### config.mk
export PLATFORM = ihp-sg13g2
export DESIGN_NAME = fetch_ctrl
export DESIGN_NICKNAME = d
export VERILOG_FILES = /design/src/rtl/fetch_pkg.sv /design/src/rtl/fetch_timeout_ctr.sv /design/src/rtl/fetch_ctrl.sv
export SDC_FILE = /design/constraint.sdc
export NUM_CORES = 1
export LEC_CHECK = 0
export ABC_AREA = 1
export BUFFER_PORTS_ARGS = -buffer_cell sg13g2_buf_2
export CAP_MARGIN = 30
export CORE_ASPECT_RATIO = 0.75
export CORE_MARGIN = 30
export CORE_UTILIZATION = 35
export CTS_CLUSTER_DIAMETER = 60
export DETAILED_ROUTE_END_ITERATION = 16
export PLACE_DENSITY = 0.56
export SETUP_SLACK_MARGIN = 0.1
export SYNTH_ARGS = -nofsm -noshare
export SYNTH_HDL_FRONTEND = slang
export SYNTH_SLANG_ARGS = --single-unit
### constraint.sdc
create_clock -name clk -period 2.7 [get_ports clk]
set_input_delay 0 -clock clk [delete_from_list [all_inputs] [get_ports clk]]
set_output_delay 0 -clock clk [all_outputs]
set_load 0.01 [all_outputs]
### src/rtl/fetch_pkg.sv
// Shared types and constants for the instruction fetch controller.
package fetch_pkg;

  localparam int XLEN        = 32;
  localparam int INSTR_BYTES = 4;
  localparam int TMO_W       = 8;

  localparam logic [XLEN-1:0]  RESET_PC = 32'h0000_0000;
  localparam logic [TMO_W-1:0] TIMEOUT  = 8'd255;

  typedef enum logic [2:0] {
    IDLE  = 3'd0,
    REQ   = 3'd1,
    DRAIN = 3'd2,
    HOLD  = 3'd3,
    HALT  = 3'd4
  } fetch_state_e;

  // Instruction addresses are word aligned; low bits of a target are dropped.
  function automatic logic [XLEN-1:0] align_pc(input logic [XLEN-1:0] addr);
    return addr & ~(XLEN'(INSTR_BYTES - 1));
  endfunction

endpackage

### src/rtl/fetch_timeout_ctr.sv
// Saturating cycle counter that flags when an instruction memory ack is overdue.
module fetch_timeout_ctr
  import fetch_pkg::*;
#(
  parameter int               W     = TMO_W,
  parameter logic [W-1:0]     LIMIT = TIMEOUT
) (
  input  logic clk,
  input  logic reset,
  input  logic clear_i,
  input  logic enable_i,
  output logic expired_o
);

  logic [W-1:0] cnt_q;

  always_ff @(posedge clk or posedge reset) begin
    if (reset) begin
      cnt_q <= '0;
    end else if (clear_i) begin
      cnt_q <= '0;
    end else if (enable_i && (cnt_q != LIMIT)) begin
      cnt_q <= cnt_q + W'(1);
    end
  end

  assign expired_o = (cnt_q == LIMIT);

endmodule

### src/rtl/fetch_ctrl.sv
// Instruction fetch controller: sequential/redirected fetch with stall hold,
// outstanding-request drain, program-end halt and ack timeout detection.
//   state | meaning
//   IDLE  | one cycle after reset, no request
//   REQ   | request at pc outstanding
//   DRAIN | waiting out an abandoned request, its data is dropped
//   HOLD  | instruction delivered, downstream stalled
//   HALT  | stopped until reset
module fetch_ctrl
  import fetch_pkg::*;
(
  input  logic            clk,
  input  logic            reset,
  input  logic            finish_flag,
  input  logic            stall,
  input  logic            redirect,
  input  logic [XLEN-1:0] redirect_target,
  output logic            imem_req,
  output logic [XLEN-1:0] imem_addr,
  input  logic            imem_ack,
  input  logic [XLEN-1:0] imem_rdata,
  output logic            inst_valid,
  output logic [XLEN-1:0] inst,
  output logic [XLEN-1:0] inst_pc,
  output logic            halted,
  output logic            fetch_err
);

  fetch_state_e    state_q, state_d;
  logic [XLEN-1:0] pc_q, pc_d;
  logic [XLEN-1:0] inst_q, inst_d;
  logic [XLEN-1:0] inst_pc_q, inst_pc_d;
  logic            valid_q, valid_d;
  logic            req_q, req_d;
  logic            halted_q, halted_d;
  logic            err_q, err_d;
  logic            drain_halt_q, drain_halt_d;

  logic            tmo_clr, tmo_en, tmo_expired;
  logic [XLEN-1:0] pc_seq, redir_pc;

  assign pc_seq   = pc_q + XLEN'(INSTR_BYTES);
  assign redir_pc = align_pc(redirect_target);

  fetch_timeout_ctr #(
    .W     (TMO_W),
    .LIMIT (TIMEOUT)
  ) u_tmo (
    .clk       (clk),
    .reset     (reset),
    .clear_i   (tmo_clr),
    .enable_i  (tmo_en),
    .expired_o (tmo_expired)
  );

  always_comb begin
    state_d      = state_q;
    pc_d         = pc_q;
    inst_d       = inst_q;
    inst_pc_d    = inst_pc_q;
    valid_d      = valid_q;
    err_d        = err_q;
    drain_halt_d = drain_halt_q;
    tmo_clr      = 1'b1;
    tmo_en       = 1'b0;

    unique case (state_q)
      IDLE: begin
        valid_d = 1'b0;
        if (finish_flag) begin
          state_d = HALT;
        end else if (redirect) begin
          pc_d    = redir_pc;
          state_d = stall ? HOLD : REQ;
        end else begin
          state_d = REQ;
        end
      end

      REQ: begin
        tmo_en  = 1'b1;
        tmo_clr = imem_ack;
        if (finish_flag) begin
          valid_d = 1'b0;
          tmo_clr = 1'b1;
          if (imem_ack) begin
            state_d = HALT;
          end else begin
            state_d      = DRAIN;
            drain_halt_d = 1'b1;
          end
        end else if (redirect) begin
          // Any data arriving with or after a redirect belongs to the old path.
          valid_d = 1'b0;
          pc_d    = redir_pc;
          tmo_clr = 1'b1;
          if (!imem_ack) begin
            state_d      = DRAIN;
            drain_halt_d = 1'b0;
          end
        end else if (imem_ack) begin
          inst_d    = imem_rdata;
          inst_pc_d = pc_q;
          valid_d   = 1'b1;
          pc_d      = pc_seq;
          state_d   = stall ? HOLD : REQ;
        end else begin
          valid_d = 1'b0;
          if (tmo_expired) begin
            err_d   = 1'b1;
            state_d = HALT;
          end
        end
      end

      DRAIN: begin
        tmo_en  = 1'b1;
        tmo_clr = imem_ack;
        valid_d = 1'b0;
        if (finish_flag) begin
          drain_halt_d = 1'b1;
        end else if (redirect) begin
          pc_d = redir_pc;
        end
        if (imem_ack) begin
          state_d      = (drain_halt_q || finish_flag) ? HALT : REQ;
          drain_halt_d = 1'b0;
        end else if (tmo_expired) begin
          err_d   = 1'b1;
          state_d = HALT;
        end
      end

      HOLD: begin
        if (finish_flag) begin
          valid_d = 1'b0;
          state_d = HALT;
        end else if (redirect) begin
          valid_d = 1'b0;
          pc_d    = redir_pc;
          state_d = stall ? HOLD : REQ;
        end else if (!stall) begin
          valid_d = 1'b0;
          state_d = REQ;
        end
      end

      HALT: begin
        valid_d = 1'b0;
      end

      default: begin
        valid_d = 1'b0;
        state_d = IDLE;
      end
    endcase

    req_d    = (state_d == REQ);
    halted_d = (state_d == HALT);
  end

  always_ff @(posedge clk or posedge reset) begin
    if (reset) begin
      state_q      <= IDLE;
      pc_q         <= RESET_PC;
      inst_q       <= '0;
      inst_pc_q    <= '0;
      valid_q      <= 1'b0;
      req_q        <= 1'b0;
      halted_q     <= 1'b0;
      err_q        <= 1'b0;
      drain_halt_q <= 1'b0;
    end else begin
      state_q      <= state_d;
      pc_q         <= pc_d;
      inst_q       <= inst_d;
      inst_pc_q    <= inst_pc_d;
      valid_q      <= valid_d;
      req_q        <= req_d;
      halted_q     <= halted_d;
      err_q        <= err_d;
      drain_halt_q <= drain_halt_d;
    end
  end

  assign imem_req   = req_q;
  assign imem_addr  = pc_q;
  assign inst_valid = valid_q;
  assign inst       = inst_q;
  assign inst_pc    = inst_pc_q;
  assign halted     = halted_q;
  assign fetch_err  = err_q;

endmodule

### ihp-sg13g2_excerpts/config.mk
# Some lines of ihp-sg13g2/config.mk
# The design's config.mk overrides what is set with ?=.
export DONT_USE_CELLS += \
sg13g2_lgcp_1 \
sg13g2_sighold \
sg13g2_slgcp_1 \
sg13g2_dfrbp_2
export IO_PLACER_V ?= Metal2
export IO_PLACER_H ?= Metal3
export MIN_ROUTING_LAYER    ?= Metal2
export MAX_ROUTING_LAYER    ?= Metal5
### ihp-sg13g2_excerpts/tech.lef
# Some lines of ihp-sg13g2/lef/sg13g2_tech.lef
LAYER Metal1
  TYPE ROUTING ;
  DIRECTION HORIZONTAL ;
  PITCH 0.42 ;
  WIDTH 0.16 ;
END Metal1
LAYER Metal2
  TYPE ROUTING ;
  DIRECTION VERTICAL ;
  PITCH 0.48 ;
  WIDTH 0.20 ;
END Metal2
LAYER Metal3
  TYPE ROUTING ;
  DIRECTION HORIZONTAL ;
  PITCH 0.42 ;
  WIDTH 0.20 ;
END Metal3
LAYER Metal4
  TYPE ROUTING ;
  DIRECTION VERTICAL ;
  PITCH 0.48 ;
  WIDTH 0.20 ;
END Metal4
LAYER Metal5
  TYPE ROUTING ;
  DIRECTION HORIZONTAL ;
  PITCH 0.42 ;
  WIDTH 0.20 ;
END Metal5
# Some lines of ihp-sg13g2/lef/sg13g2_stdcell.lef
SITE CoreSite
  CLASS CORE ;
  SIZE 0.48 BY 3.78 ;
END CoreSite
### ihp-sg13g2_excerpts/setRC.tcl
# Some lines of ihp-sg13g2/setRC.tcl
# kohm/um and pF/um, for estimates until the routed wires are extracted.
set_layer_rc -layer Metal2 -resistance 2.53519E-03 -capacitance 1.69121E-04
set_layer_rc -layer Metal3 -resistance 1.54329E-03 -capacitance 1.82832E-04
set_layer_rc -layer Metal4 -resistance 6.31424E-04 -capacitance 1.66454E-04
set_layer_rc -layer Metal5 -resistance 6.84051E-04 -capacitance 8.57431E-05
set_wire_rc -signal -resistance 2.07259E-03 -capacitance 1.73072E-04
set_wire_rc -clock -resistance 2.48603E-03 -capacitance 1.44812E-04
### ihp-sg13g2_excerpts/cells.lib
/* An excerpt, not the whole library; the values are those that the flow read. It holds, for a
   selection of cell families, the type with the most total area after synthesis of the first run.
   It also covers part of the worst setup path after synthesis of the first run. Delay tables are
   given for some arcs of that path. Everything else is left out. */
/* ihp-sg13g2/lib/sg13g2_stdcell_typ_1p20V_25C.lib */
library (sg13g2_stdcell_typ_1p20V_25C) {
  delay_model : table_lookup;
  capacitive_load_unit (1,pf);
  leakage_power_unit : "1pW";
  time_unit : "1ns";
  voltage_unit : "1V";
  nom_temperature : 25;
  nom_voltage : 1.2;
  operating_conditions (sg13g2_stdcell_typ_1p20V_25C) {
    process : 1;
    temperature : 25;
    voltage : 1.2;
  }
  lu_table_template (TIMING_DELAY_7x7ds1) {
    variable_1 : input_net_transition;
    variable_2 : total_output_net_capacitance;
  }
  cell (sg13g2_dfrbpq_1) {
    area : 48.9888;
    cell_leakage_power : 510.516;
    pin (Q) {
      direction : "output";
      function : "IQ";
      timing () {
        related_pin : "CLK";
        timing_sense : non_unate;
        timing_type : rising_edge;
        cell_rise (TIMING_DELAY_7x7ds1) {
          index_1 ("0.0186, 0.0966, 0.174, 0.3294, 0.6408, 1.263, 2.5074");
          index_2 ("0.001, 0.0234, 0.039, 0.0648, 0.108, 0.18, 0.3");
          values ( \
            "0.156312, 0.221556, 0.264872, 0.336742, 0.456284, 0.655461, 0.98727", \
            "0.193883, 0.259702, 0.303134, 0.374646, 0.494267, 0.693571, 1.02603", \
            "0.219552, 0.28525, 0.328671, 0.400172, 0.519756, 0.718981, 1.05283", \
            "0.258003, 0.323679, 0.367198, 0.438686, 0.558207, 0.75734, 1.0894", \
            "0.313349, 0.378983, 0.422406, 0.494019, 0.613563, 0.812697, 1.14462", \
            "0.389671, 0.455303, 0.498808, 0.570266, 0.689911, 0.889149, 1.22102", \
            "0.492522, 0.55849, 0.601935, 0.673454, 0.793027, 0.992345, 1.32417" \
          );
        }
      }
    }
    pin (CLK) {
      direction : "input";
      capacitance : 0.00276968;
      rise_capacitance : 0.00296935;
      fall_capacitance : 0.00253673;
    }
    pin (D) {
      direction : "input";
      capacitance : 0.00141962;
      rise_capacitance : 0.00140953;
      fall_capacitance : 0.00142972;
    }
    pin (RESET_B) {
      direction : "input";
      capacitance : 0.00508666;
      rise_capacitance : 0.00509659;
      fall_capacitance : 0.00507838;
    }
    ff (IQ,IQN) {
      clear : "RESET_B'";
      clocked_on : "CLK";
      next_state : "D";
    }
  }
  cell (sg13g2_inv_1) {
    area : 5.4432;
    cell_leakage_power : 63.0032;
    pin (Y) {
      direction : "output";
      function : "!(A)";
    }
    pin (A) {
      direction : "input";
      capacitance : 0.00286745;
      rise_capacitance : 0.0029192;
      fall_capacitance : 0.00281571;
    }
  }
  cell (sg13g2_mux2_1) {
    area : 18.144;
    cell_leakage_power : 246.339;
    pin (X) {
      direction : "output";
      function : "(!S*A0)+(S*A1)";
    }
    pin (A0) {
      direction : "input";
      capacitance : 0.00278055;
      rise_capacitance : 0.00282301;
      fall_capacitance : 0.00273808;
    }
    pin (A1) {
      direction : "input";
      capacitance : 0.00288461;
      rise_capacitance : 0.0029269;
      fall_capacitance : 0.00284232;
    }
    pin (S) {
      direction : "input";
      capacitance : 0.00505031;
      rise_capacitance : 0.00509659;
      fall_capacitance : 0.00500403;
    }
  }
  cell (sg13g2_nand2_1) {
    area : 7.2576;
    cell_leakage_power : 81.2456;
    pin (Y) {
      direction : "output";
      function : "!(A*B)";
      timing () {
        related_pin : "A";
        timing_sense : negative_unate;
        timing_type : combinational;
        cell_fall (TIMING_DELAY_7x7ds1) {
          index_1 ("0.0186, 0.0966, 0.174, 0.3294, 0.6408, 1.263, 2.5074");
          index_2 ("0.001, 0.0234, 0.039, 0.0648, 0.108, 0.18, 0.3");
          values ( \
            "0.0301493, 0.124142, 0.187883, 0.29313, 0.469409, 0.762919, 1.25192", \
            "0.0529312, 0.165599, 0.230177, 0.335584, 0.511926, 0.805905, 1.2946", \
            "0.0657727, 0.201198, 0.27019, 0.377409, 0.55381, 0.84744, 1.33675", \
            "0.083334, 0.257155, 0.338092, 0.455491, 0.636576, 0.930417, 1.41947", \
            "0.108238, 0.339725, 0.442995, 0.58445, 0.789091, 1.09727, 1.58804", \
            "0.142924, 0.458353, 0.594399, 0.778627, 1.03151, 1.38982, 1.91688", \
            "0.191579, 0.617376, 0.80621, 1.05328, 1.38733, 1.84044, 2.47157" \
          );
        }
      }
    }
    pin (A) {
      direction : "input";
      capacitance : 0.00288593;
      rise_capacitance : 0.00292764;
      fall_capacitance : 0.00284422;
    }
    pin (B) {
      direction : "input";
      capacitance : 0.00297812;
      rise_capacitance : 0.00309603;
      fall_capacitance : 0.0028602;
    }
  }
  cell (sg13g2_nor3_2) {
    area : 16.3296;
    pin (Y) {
      direction : "output";
      function : "!(A+B+C)";
      timing () {
        related_pin : "C";
        timing_sense : negative_unate;
        timing_type : combinational;
        cell_rise (TIMING_DELAY_7x7ds1) {
          index_1 ("0.0186, 0.0966, 0.174, 0.3294, 0.6408, 1.263, 2.5074");
          index_2 ("0.001, 0.0468, 0.078, 0.1296, 0.216, 0.36, 0.6");
          values ( \
            "0.0462979, 0.253526, 0.390759, 0.617562, 0.997037, 1.62928, 2.68308", \
            "0.0695274, 0.282839, 0.420789, 0.648393, 1.02916, 1.66096, 2.71514", \
            "0.0837911, 0.313448, 0.451341, 0.678827, 1.05892, 1.69223, 2.74592", \
            "0.103388, 0.372808, 0.514885, 0.74282, 1.1224, 1.75539, 2.80949", \
            "0.131708, 0.469908, 0.631673, 0.872589, 1.25616, 1.88833, 2.94145", \
            "0.171893, 0.606864, 0.806901, 1.08925, 1.50625, 2.1514, 3.20189", \
            "0.229713, 0.794729, 1.05377, 1.40776, 1.91268, 2.63493, 3.73142" \
          );
        }
      }
    }
    pin (A) {
      direction : "input";
      capacitance : 0.00575969;
      rise_capacitance : 0.00569391;
      fall_capacitance : 0.00582547;
    }
    pin (B) {
      direction : "input";
      capacitance : 0.0057518;
      rise_capacitance : 0.00575015;
      fall_capacitance : 0.00575344;
    }
    pin (C) {
      direction : "input";
      capacitance : 0.00557185;
      rise_capacitance : 0.00574315;
      fall_capacitance : 0.00540054;
    }
  }
  cell (sg13g2_o21ai_1) {
    area : 9.072;
    cell_leakage_power : 126.64;
    pin (Y) {
      direction : "output";
      function : "!((A1+A2)*B1)";
    }
    pin (A1) {
      direction : "input";
      capacitance : 0.00337155;
      rise_capacitance : 0.00346418;
      fall_capacitance : 0.00327892;
    }
    pin (A2) {
      direction : "input";
      capacitance : 0.0033406;
      rise_capacitance : 0.00352754;
      fall_capacitance : 0.00315366;
    }
    pin (B1) {
      direction : "input";
      capacitance : 0.00320963;
      rise_capacitance : 0.00329962;
      fall_capacitance : 0.00311964;
    }
  }
}
* Use of the excerpt's cells after synthesis of the first run
** Cells by type
- dfrbpq_1 :: number 107, area of all instances 5241.8 um^2
- o21ai_1 :: number 83, area of all instances 753.0 um^2
- mux2_1 :: number 33, area of all instances 598.8 um^2
- nand2_1 :: number 65, area of all instances 471.7 um^2
- inv_1 :: number 66, area of all instances 359.3 um^2
- nor3_2 :: number 6, area of all instances 98.0 um^2
- other types (18) :: number 152, area of all instances 1443.9 um^2
- total :: number 512, area of all instances 8966.4 um^2

* Worst setup path after synthesis of the first run, arc by arc
OpenSTA, ideal clock, no wires.
** Start of the path
- Path kind :: register to register
- Launch clock arrival :: 0.0000 ns
** Arcs
- dfrbpq_1 :: pins CLK -> Q, edges rise -> rise, input slew 0.0000 ns, load 0.0189 pF, cell delay 0.1993 ns, output arrival 0.1993 ns
- nand2_2 :: pins B -> Y, edges rise -> fall, input slew 0.0858 ns, load 0.0112 pF, cell delay 0.0789 ns, output arrival 0.2782 ns
- nor3_2 :: pins C -> Y, edges fall -> rise, input slew 0.0563 ns, load 0.0058 pF, cell delay 0.0797 ns, output arrival 0.3578 ns
- nand4_1 :: pins A -> Y, edges rise -> fall, input slew 0.0783 ns, load 0.0113 pF, cell delay 0.1619 ns, output arrival 0.5197 ns
- nor3_2 :: pins C -> Y, edges fall -> rise, input slew 0.1630 ns, load 0.0058 pF, cell delay 0.1057 ns, output arrival 0.6254 ns
- nand4_1 :: pins A -> Y, edges rise -> fall, input slew 0.0944 ns, load 0.0166 pF, cell delay 0.2123 ns, output arrival 0.8377 ns
- nor3_2 :: pins C -> Y, edges fall -> rise, input slew 0.2173 ns, load 0.0168 pF, cell delay 0.1725 ns, output arrival 1.0102 ns
- nand4_1 :: pins A -> Y, edges rise -> fall, input slew 0.1644 ns, load 0.0163 pF, cell delay 0.2353 ns, output arrival 1.2456 ns
- nor3_2 :: pins C -> Y, edges fall -> rise, input slew 0.2228 ns, load 0.0169 pF, cell delay 0.1741 ns, output arrival 1.4197 ns
- nand4_1 :: pins A -> Y, edges rise -> fall, input slew 0.1657 ns, load 0.0163 pF, cell delay 0.2358 ns, output arrival 1.6555 ns
- nor3_2 :: pins C -> Y, edges fall -> rise, input slew 0.2229 ns, load 0.0140 pF, cell delay 0.1588 ns, output arrival 1.8144 ns
- nand3_1 :: pins A -> Y, edges rise -> fall, input slew 0.1492 ns, load 0.0162 pF, cell delay 0.1896 ns, output arrival 2.0039 ns
- nor3_2 :: pins C -> Y, edges fall -> rise, input slew 0.1690 ns, load 0.0144 pF, cell delay 0.1498 ns, output arrival 2.1538 ns
- nand2_1 :: pins A -> Y, edges rise -> fall, input slew 0.1439 ns, load 0.0028 pF, cell delay 0.0712 ns, output arrival 2.2250 ns
- nand2_1 :: pins A -> Y, edges fall -> rise, input slew 0.0514 ns, load 0.0029 pF, cell delay 0.0378 ns, output arrival 2.2627 ns
- nand3_1 :: pins A -> Y, edges rise -> fall, input slew 0.0347 ns, load 0.0028 pF, cell delay 0.0606 ns, output arrival 2.3234 ns
- nand2_1 :: pins A -> Y, edges fall -> rise, input slew 0.0513 ns, load 0.0057 pF, cell delay 0.0468 ns, output arrival 2.3702 ns
- nand2_2 :: pins A -> Y, edges rise -> fall, input slew 0.0409 ns, load 0.0014 pF, cell delay 0.0347 ns, output arrival 2.4049 ns
** At the end point
- Arrival time :: 2.4049 ns
- Data required time :: 2.5816 ns
- Path slack :: 0.1767 ns

==> flow_summary_export.csv, run 1 <==
group,metric,value,unit
run_status,status,"finished, violations left",
run_status,violations,"max-fanout violations",
global_routing,grtUsageTotal,6.31,%
sta,hold_viol_final,0,
worst_hold_path,hp-class,"in -> reg",
die,fp.dieH,199,um
sta,fin_worst_skew,2.57,ps
yosys,synth_area_per_cell,17.5,um^2
yosys,netlist.top_cell.by_area,"dfrbpq_1",
die,dieArea,48600,um^2
die,start_util,35.7,%
routing,drtIter0Drc,204,
final_layout,fillers,1403,
setup_path,crit_top_cell,"nor3_2",
pwr,ir_drop,4.60,mV
global_routing,grt_max_degree,17,
routing,wirelength,23.2,mm
pwr,powerDensity,401,nW/um^2
routing,ant_nets,0,
sta,worst_pin_slew,410,ps
setup_path,slowest_delay,200,ps
yosys,yosysUniqueCellTypes,24,
setup_path,crit_path_start_kind,"flip-flop",
clock_network,clk_pin_slew,30,ps
global_routing,grt_pass1_vias,4824,
pwr,power,5.05,mW
pwr,p_leak,880,nW
clock_network,clock_latency,300,ps
setup_path,r2r_setup_slack,280,ps
sta,finalSetupViolCount,0,
yosys,ys_ff_latch,107,
die,die_width,245,um
yosys,yosysWarnings,1,
place,io_buffers,163,
global_routing,grt_pass1_wl,34.4,mm
place,placed_cell_area,10600,um^2
routing,drt-vias-per-instance,5.51,
sta,max_freq,414,MHz
global_routing,gr-total-overflow,0,
clock_network,cts_tree,"done",
clock_network,cts.sinks,107,
final_layout,drive_gt1_share,24.7,%
yosys,yosysSeqAreaShare,58.5,%
sta,timing.final.crit_period,2420,ps
yosys,synth_commonest_cells,"107 x dfrbpq_1, 83 x o21ai_1, 66 x inv_1",
sta,finalCritPeriodShare,89.5,%
setup_path,cp.arrival,2600,ps
job,cap_violations,0,
yosys,synthTopCellsByArea,"dfrbpq_1 58%, o21ai_1 8.4%, mux2_1 6.7%",
setup_path,r2r_cells,17,
die,ios,170,
setup_path,path_cells,"nand2_2, nor3_2, nand4_1, nor3_2, nand4_1, nor3_2, nand4_1, nor3_2, nand4_1, nor3_2, nand3_1, nor3_2, nand2_1, nand2_1, nand3_1, nand2_1, nand2_2",
die,core_area,25100,um^2
final_layout,final_nets,873,
worst_hold_path,min_path_cells,5,
routing,firstDrtPassIters,4,
setup_path,critPathMaxFanout,4,
yosys,syn-cell-area,8970,um^2
worst_hold_path,min_from,"imem_ack",
setup_path,cp-end-kind,"flip-flop",
yosys,synthMostInstantiatedCell,"dfrbpq_1",
sta,rsz0062_at_grt,"yes",
global_routing,grt_antenna_before_repair,0,
setup_path,crit_buf_inv,0,
die,taps,0,
place,place.gp.congestion,0.591,
routing,drc,0,
routing,metal4_length,212,um
worst_hold_path,holdPathEnd,"state_q[1]",
routing,dr_total_vias,4441,
setup_path,worstSetupStartpoint,"imem_addr[3]",
setup_path,crit_type,"reg -> reg",
final_layout,synthToLayoutAreaGrowth,40.5,%
setup_path,critPathSlowestCell,"nand4_1",
clock_network,cts_inserted_buffers,17,
clock_network,cts_buffer_depth,2,
routing,wl_metal3,11.0,mm
final_layout,stdcell_area,12600,um^2
place,dp_hpwl,18.3,mm
yosys,ys.flop_type,"dfrbpq_1",
routing,wl_metal2,12.0,mm
yosys,syn-instance-count,512,
die,std_cell_rows,36,
yosys,yosysTopAreaCellShare,58.5,%
sta,drv_fanout,1,
setup_path,crit_family,"simple AND/OR/NAND/NOR gates",
setup_path,critical_path_required,2890,ps
sta,finalMaxSlewViolations,0,
sta,relSlewSlack,83.6,%
sta,setup-tns-final,0,ps
sta,worst_hold_slack,51.6,ps
routing,wl_per_cell,28.8,um
clock_network,clockRootBuffer,"buf_8",
setup_path,r2r_start,"imem_addr[3]",
clock_network,h-tree-depth,4,
setup_path,timing.rr.end,"imem_addr[31]",
final_layout,diodes,0,
-- report_power, final --
group,internal (mW),switching [mW]
registers,2.61,0.171
clock network,0.893,0.461
logic,0.426,0.482
-- cells by family after synthesis --
logic type	Yosys count	synth area share [%]
mux	33	6.68
other cells	1	0.0809
flops	107	58.5
xor+xnor	9	1.46
simple gates	127	11.8
buf+inv	98	7.04
compound gates	137	14.5
-- metal layers --
layer	part of all wire [%]	vias to the layer above	track usage [%]
Metal1	-	2368	-
Metal5	0.013	-	0
Metal3	47	49	10.9
Metal4	0.91	2	0
Metal2	52	2022	14.8
-- tightest hold or removal path, cell delays in order --
cell and delay (ps):
buf_2 80, nand2_1 60, nand3_1 50, o21ai_1 50
nand3_1 50
-- cell type report --
class / instances / area (um^2) / share of cell area (%)
Sequential cell: 107 / 5250 / 41.7
Tie cell: 4 / 29.0 / 0.230
Timing Repair Buffer: 296 / 3060 / 24.3
Clock buffer: 17 / 749 / 5.95
Clock inverter: 5 / 27.2 / 0.216
Multi-Input combinational cell: 306 / 3090 / 24.5
Inverter: 71 / 399 / 3.17
-- worst max-delay path by stage --
| stage | slack [ps] | end | cells after the start |
|---|---|---|---|
| 2_1_floorplan | 180 | imem_addr[31] | 17 |
| 3_3_place_gp | 110 | imem_addr[31] | 17 |
| 3_5_place_dp | 40 | imem_addr[31] | 17 |
| 4_1_cts | 130 | imem_addr[31] | 17 |
| 5_1_grt | 50 | imem_addr[31] | 17 |
| 6_report | 280 | imem_addr[31] | 17 |
-- state kept, by name (all words and copies together), names as in the netlist --
signal / flops
drain_halt_q: 1
fetch_err: 1
halted: 1
imem_addr: 30
imem_req: 1
inst: 32
inst_pc: 30
inst_valid: 1
state_q: 2
u_tmo.cnt_q: 8
-- placed cells by master, fill, tap and decap left out, types with 2 or more instances in the layout --
master,n
mux2_1,33
dfrbpq_2,3
buf_16,16
dfrbpq_1,104
tielo,4
nor3_1,7
nor3_2,6
inv_1,71
a22oi_1,10
xnor2_1,9
nand3_1,11
a21oi_1,33
buf_2,166
nor2_1,22
nand2_2,2
inv_2,4
o21ai_1,83
nand4_1,6
a21o_1,11
nand2b_1,6
dlygate4sd3_1,67
nand2_1,65
buf_1,63
-- what timing repair did --
item / 4_1_cts / 5_1_grt
endpoints found under the hold margin: 67 / 0
setup buffers: 1 / 15
resized for setup: 0 / 4
pin swaps: 1 / 7
endpoints found under the setup margin: 2 / 5
hold buffers: 67 / 0
-- per-stage QoR --
step	cells	setup WS [ps]	utilization [%]
5_1_grt	806	52.0	50.2
4_1_cts	791	126	49.7
2_1_floorplan	515	177	-
6_report	806	283	50.2
3_3_place_gp	701	113	42.3
3_5_place_dp	701	43.7	42.3
Note: power is estimated with default switching activity, not from simulation.
==> inputs of run 2 (changes only) <==
==> constraint.sdc (replaced) <==
create_clock -name clk -period 2.7 [get_ports clk]
set_input_delay 0.675 -clock clk [delete_from_list [all_inputs] [get_ports clk]]
set_output_delay 0.675 -clock clk [all_outputs]
set_load 0.01 [all_outputs]
==> flow_summary_export.csv, run 2 (synthesis results as in run 1) <==
group,metric,value,unit
global_routing,grt_pass1_wl,32.5,mm
clock_network,cts_inserted_buffers,17,
final_layout,diodes,0,
setup_path,crit_type,"reg -> reg",
final_layout,layout_common_cells,"169 x buf_2, 105 x dfrbpq_1, 83 x o21ai_1, 70 x inv_1, 65 x nand2_1",
place,placed_cell_area,10600,um^2
place,dp_hpwl,18.5,mm
setup_path,cp.arrival,2660,ps
run_status,violations,"max-fanout violations",
sta,finalSetupViolCount,0,
final_layout,largest_reg_flops,32,
sta,finalCritPeriodShare,92.2,%
pwr,p_leak,919,nW
setup_path,cp-end-kind,"flip-flop",
setup_path,critical_path_required,2870,ps
die,start_util,35.7,%
routing,wirelength,22.3,mm
routing,ant_nets,0,
setup_path,crit_top_cell,"nor3_2",
setup_path,crit_path_start_kind,"flip-flop",
die,core_area,25100,um^2
setup_path,critPathMaxFanout,5,
sta,fin_worst_skew,3.65,ps
sta,rsz0062_at_grt,"yes",
sta,worst_pin_slew,238,ps
global_routing,grt_pass1_vias,4528,
pwr,ir_drop,4.94,mV
routing,drtIter0Drc,185,
run_status,status,"finished, violations left",
final_layout,final_nets,805,
pwr,powerDensity,432,nW/um^2
sta,timing.final.crit_period,2490,ps
routing,drt-vias-per-instance,5.64,
routing,wl_per_cell,30.3,um
setup_path,crit_buf_inv,2,
clock_network,h-tree-depth,4,
clock_network,clock_latency,300,ps
final_layout,synthToLayoutAreaGrowth,28.2,%
routing,firstDrtPassIters,4,
global_routing,grtUsageTotal,6.02,%
clock_network,clk_pin_slew,30,ps
setup_path,worstSetupStartpoint,"imem_addr[2]",
sta,drv_fanout,1,
clock_network,clockRootBuffer,"buf_8",
job,cap_violations,0,
setup_path,path_cells,"nand2_2, nor3_2, nand4_1, buf_2, nor3_2, nand4_1, nor3_2, nand4_1, nor3_2, nand4_1, nor3_2, nand3_1, nor3_2, buf_1, o21ai_1, nand2b_1, o21ai_1",
routing,drc,0,
die,std_cell_rows,36,
place,place_inst,702,
clock_network,cts_buffer_depth,2,
sta,hold_viol_final,0,
die,ios,170,
sta,max_freq,402,MHz
routing,dr_total_vias,4160,
sta,finalMaxSlewViolations,0,
sta,relSlewSlack,90.5,%
global_routing,grt_max_degree,17,
global_routing,grt_antenna_before_repair,0,
worst_hold_path,min_from,"fetch_err",
setup_path,r2r_setup_slack,210,ps
clock_network,cts_tree,"done",
clock_network,hold_buffers,0,
setup_path,slowest_delay,210,ps
die,die_width,245,um
place,io_buffers,163,
final_layout,fillers,1501,
die,fp.dieH,199,um
final_layout,drive_gt1_share,27.4,%
setup_path,crit_family,"simple AND/OR/NAND/NOR gates",
place,place.gp.congestion,0.591,
worst_hold_path,hp-class,"reg -> reg",
clock_network,cts.sinks,107,
final_layout,stdcell_area,11500,um^2
die,dieArea,48600,um^2
final_layout,final_common_cell,"buf_2",
final_layout,final_cells,738,
global_routing,gr-total-overflow,0,
setup_path,r2r_start,"imem_addr[2]",
setup_path,critPathSlowestCell,"nand4_1",
die,taps,0,
-- run 2: cell types whose count changed in the layout (fill, tap and decap cells not counted), sizes merged --
cell	previous run	this run
buf	246	245
dlygate4sd3	67	0
-- run 2: timing repair --
item                                    in CTS  in global routing
gates resized for setup                      0                  2
endpoints found under the setup margin       0                  5
endpoints found under the hold margin        0                  0
setup buffers                                0                 14
-- run 2: worst paths after layout --
| kind | to | depth (start not counted) |
|---|---|---|
| max | imem_addr[29] | 17 |
| min | fetch_err | 1 |
| max reg2reg | imem_addr[29] | 17 |
| min reg2reg | fetch_err | 1 |
| max in group asynchronous | inst_pc[31] | 5 |
| min in group asynchronous | inst[2] | 2 |
-- run 2: power breakdown --
part           switching, mW  total [mW]  internal, mW
sequential             0.167        2.78          2.61
clock                  0.449        1.34         0.892
combinational          0.470       0.849         0.379
-- run 2: layout make-up --
type / count / area, um^2 / area share (%)
multi-input combinational: 306 / 3090 / 26.8
tie: 4 / 29.0 / 0.253
inverter: 71 / 397 / 3.46
sequential: 107 / 5250 / 45.6
timing repair buffer: 228 / 1960 / 17.1
clock inverter: 5 / 27.2 / 0.237
clock buffer: 17 / 749 / 6.52
-- run 2: stage by stage --
step	setup slack [ps]	util (%)	hold WS [ps]	TNS (ps)	total power, mW
after floorplan	177	-	268	0	3.17
final	212	45.8	285	0	4.97
after CTS	123	45.4	292	0	5.01
after global placement	185	42.3	279	0	3.64
after detailed placement	142	42.3	282	0	3.65
after global routing	-34.7	45.8	299	-71.5	5.20
-- run 2: per-layer routing --
metal / track usage [%] / wire, um / vias to the layer above
Metal5: 0 / 7 / -
Metal4: 0 / 239 / 2
Metal2: 13.3 / 11000 / 1883
Metal1: - / - / 2229
Metal3: 11.0 / 11100 / 46
-- run 2: worst register-to-register path: stages (launching register included) --
cell,delay [ps]
dfrbpq_2,190
nand2_2,60
nor3_2,130
nand4_1,120
buf_2,110
nor3_2,90
nand4_1,160
nor3_2,200
nand4_1,210
nor3_2,150
nand4_1,170
nor3_2,140
nand3_1,170
nor3_2,190
buf_1,110
o21ai_1,70
nand2b_1,50
o21ai_1,50
==> inputs of run 3 (changes only) <==
clock period = 2.4 ns   (was 2.7 ns; I/O delays follow)
==> flow_summary_export.csv, run 3 (synthesis results as in run 1) <==
group,metric,value,unit
run_status,status,"finished, violations left",
run_status,violations,"max-fanout violations",
clock_network,h-tree-depth,4,
setup_path,critPathMaxFanout,3,
final_layout,synthToLayoutAreaGrowth,29.1,%
pwr,ir_drop,10.4,mV
sta,finalCritPeriodShare,91.8,%
sta,fin_worst_skew,6.53,ps
pwr,internal_power,4.41,mW
global_routing,grtUsageTotal,6.09,%
worst_hold_path,holdPathEnd,"fetch_err",
sta,worst_pin_slew,265,ps
final_layout,final_nets,806,
die,taps,0,
routing,wirelength,22.3,mm
pwr,seqPwrFrac,55.3,%
die,die_width,245,um
setup_path,r2r_setup_slack,200,ps
routing,ant_nets,0,
die,core_area,25100,um^2
global_routing,grt_pass1_vias,4489,
clock_network,clock_latency,300,ps
sta,finalMaxSlewViolations,0,
clock_network,clk_pin_slew,30,ps
job,cap_violations,0,
sta,drv_fanout,1,
sta,relSlewSlack,89.4,%
die,ios,170,
setup_path,r2r_start,"imem_addr[2]",
clock_network,cts_tree,"done",
routing,dr_total_vias,4122,
place,place.gp.congestion,0.589,
routing,drtIter0Drc,209,
sta,finalSetupViolCount,0,
worst_hold_path,min_path_cells,1,
place,io_buffers,163,
setup_path,worstSetupStartpoint,"imem_addr[2]",
pwr,p_switching,1.25,mW
clock_network,cts_buffer_depth,2,
routing,wl_per_cell,29.8,um
final_layout,final_common_cell,"buf_2",
die,fp.dieH,199,um
sta,setup-tns-final,0,ps
routing,firstDrtPassIters,4,
final_layout,largest_reg_flops,32,
clock_network,cts_inserted_buffers,17,
final_layout,drive_gt1_share,26.8,%
global_routing,grt_pass1_wl,32.7,mm
clock_network,clockRootBuffer,"buf_8",
pwr,powerDensity,489,nW/um^2
clock_network,hold_buffers,0,
setup_path,crit_path_start_kind,"flip-flop",
setup_path,crit_type,"reg -> reg",
final_layout,utilization,46.2,%
pwr,p_leak,906,nW
die,start_util,35.7,%
pwr,comb_power_share,16.7,%
setup_path,critical_path_required,2570,ps
global_routing,grt_antenna_before_repair,0,
sta,max_freq,454,MHz
clock_network,cts.sinks,107,
setup_path,cp-end-kind,"flip-flop",
setup_path,cp.arrival,2380,ps
die,std_cell_rows,36,
global_routing,grt_max_degree,17,
worst_hold_path,min_from,"fetch_err",
sta,rsz0062_at_grt,"yes",
place,dp_hpwl,18.3,mm
sta,timing.final.crit_period,2200,ps
pwr,sw_frac_of_total,22.0,%
worst_hold_path,hp-class,"reg -> reg",
setup_path,r2r_cells,16,
setup_path,timing.rr.end,"imem_addr[28]",
final_layout,diodes,0,
sta,hold_viol_final,0,
final_layout,layout_common_cells,"166 x buf_2, 104 x dfrbpq_1, 83 x o21ai_1, 73 x buf_1, 70 x inv_1",
global_routing,gr-total-overflow,0,
die,dieArea,48600,um^2
pwr,pwr-share-clk,28.0,%
routing,drt-vias-per-instance,5.50,
routing,drc,0,
==> run 3: per-stage QoR <==
stage	cell area [um^2]	hold slack, ps	power [mW]	instances	worst slack [ps]
3_3_place_gp	10700	279	4.09	710	143
6_report	11600	283	5.66	749	196
2_1_floorplan	9000	268	3.57	515	-101
3_5_place_dp	10700	279	4.11	710	92.0
5_1_grt	11600	294	5.93	749	-87.0
4_1_cts	11500	288	5.72	743	116
==> run 3: worst max-delay path: stages, from the launching register on <==
cell and delay (ps):
dfrbpq_2 190, nand2_2 60, nor3_2 100, nand4_1 190
nor3_2 120, nand4_1 160, nor3_2 110, nand4_1 160
nor3_2 120, nand4_1 170, nor3_2 120, nand3_1 130
buf_2 120, buf_1 70, xnor2_1 90, a21o_1 110
o21ai_1 40
==> run 3: final cells by class <==
class	instances	area (um^2)
multi-input cells	306	3090
flip-flops and latches	107	5250
clock inverters	5	27.2
inverters	71	397
fillers	1521	13500
tie cells	4	29.0
clock buffers	27	822
repair buffers	229	1960
==> run 3: power groups by stage <==
stage	clock network, mW	logic (mW)	registers [mW]
2_1_floorplan	0	0.377	3.20
3_3_place_gp	0	0.947	3.14
3_5_place_dp	0	0.954	3.16
4_1_cts	1.63	0.961	3.14
5_1_grt	1.70	1.07	3.17
6_report	1.58	0.948	3.13
==> run 3: routing by layer <==
layer	GRT usage, %	wire length (um)	share of wire, %
Metal5	0	41	0.18
Metal4	0	86	0.39
Metal3	10.8	10800	48
Metal2	13.8	11400	51
==> run 3: worst max path at each step <==
stage,end,slack [ps],cells after the start
floorplan,imem_addr[31],-100,17
global placement,imem_addr[31],140,17
detailed placement,imem_addr[29],90,17
CTS,imem_addr[29],120,17
global route,imem_addr[30],-90,15
finish,imem_addr[28],200,16
==> run 3: timing repair <==
item	in CTS	in global routing
resized for setup	0	2
setup buffers	1	6
gates cloned	0	0
pin swaps	1	1
endpoints found under the setup margin	2	5
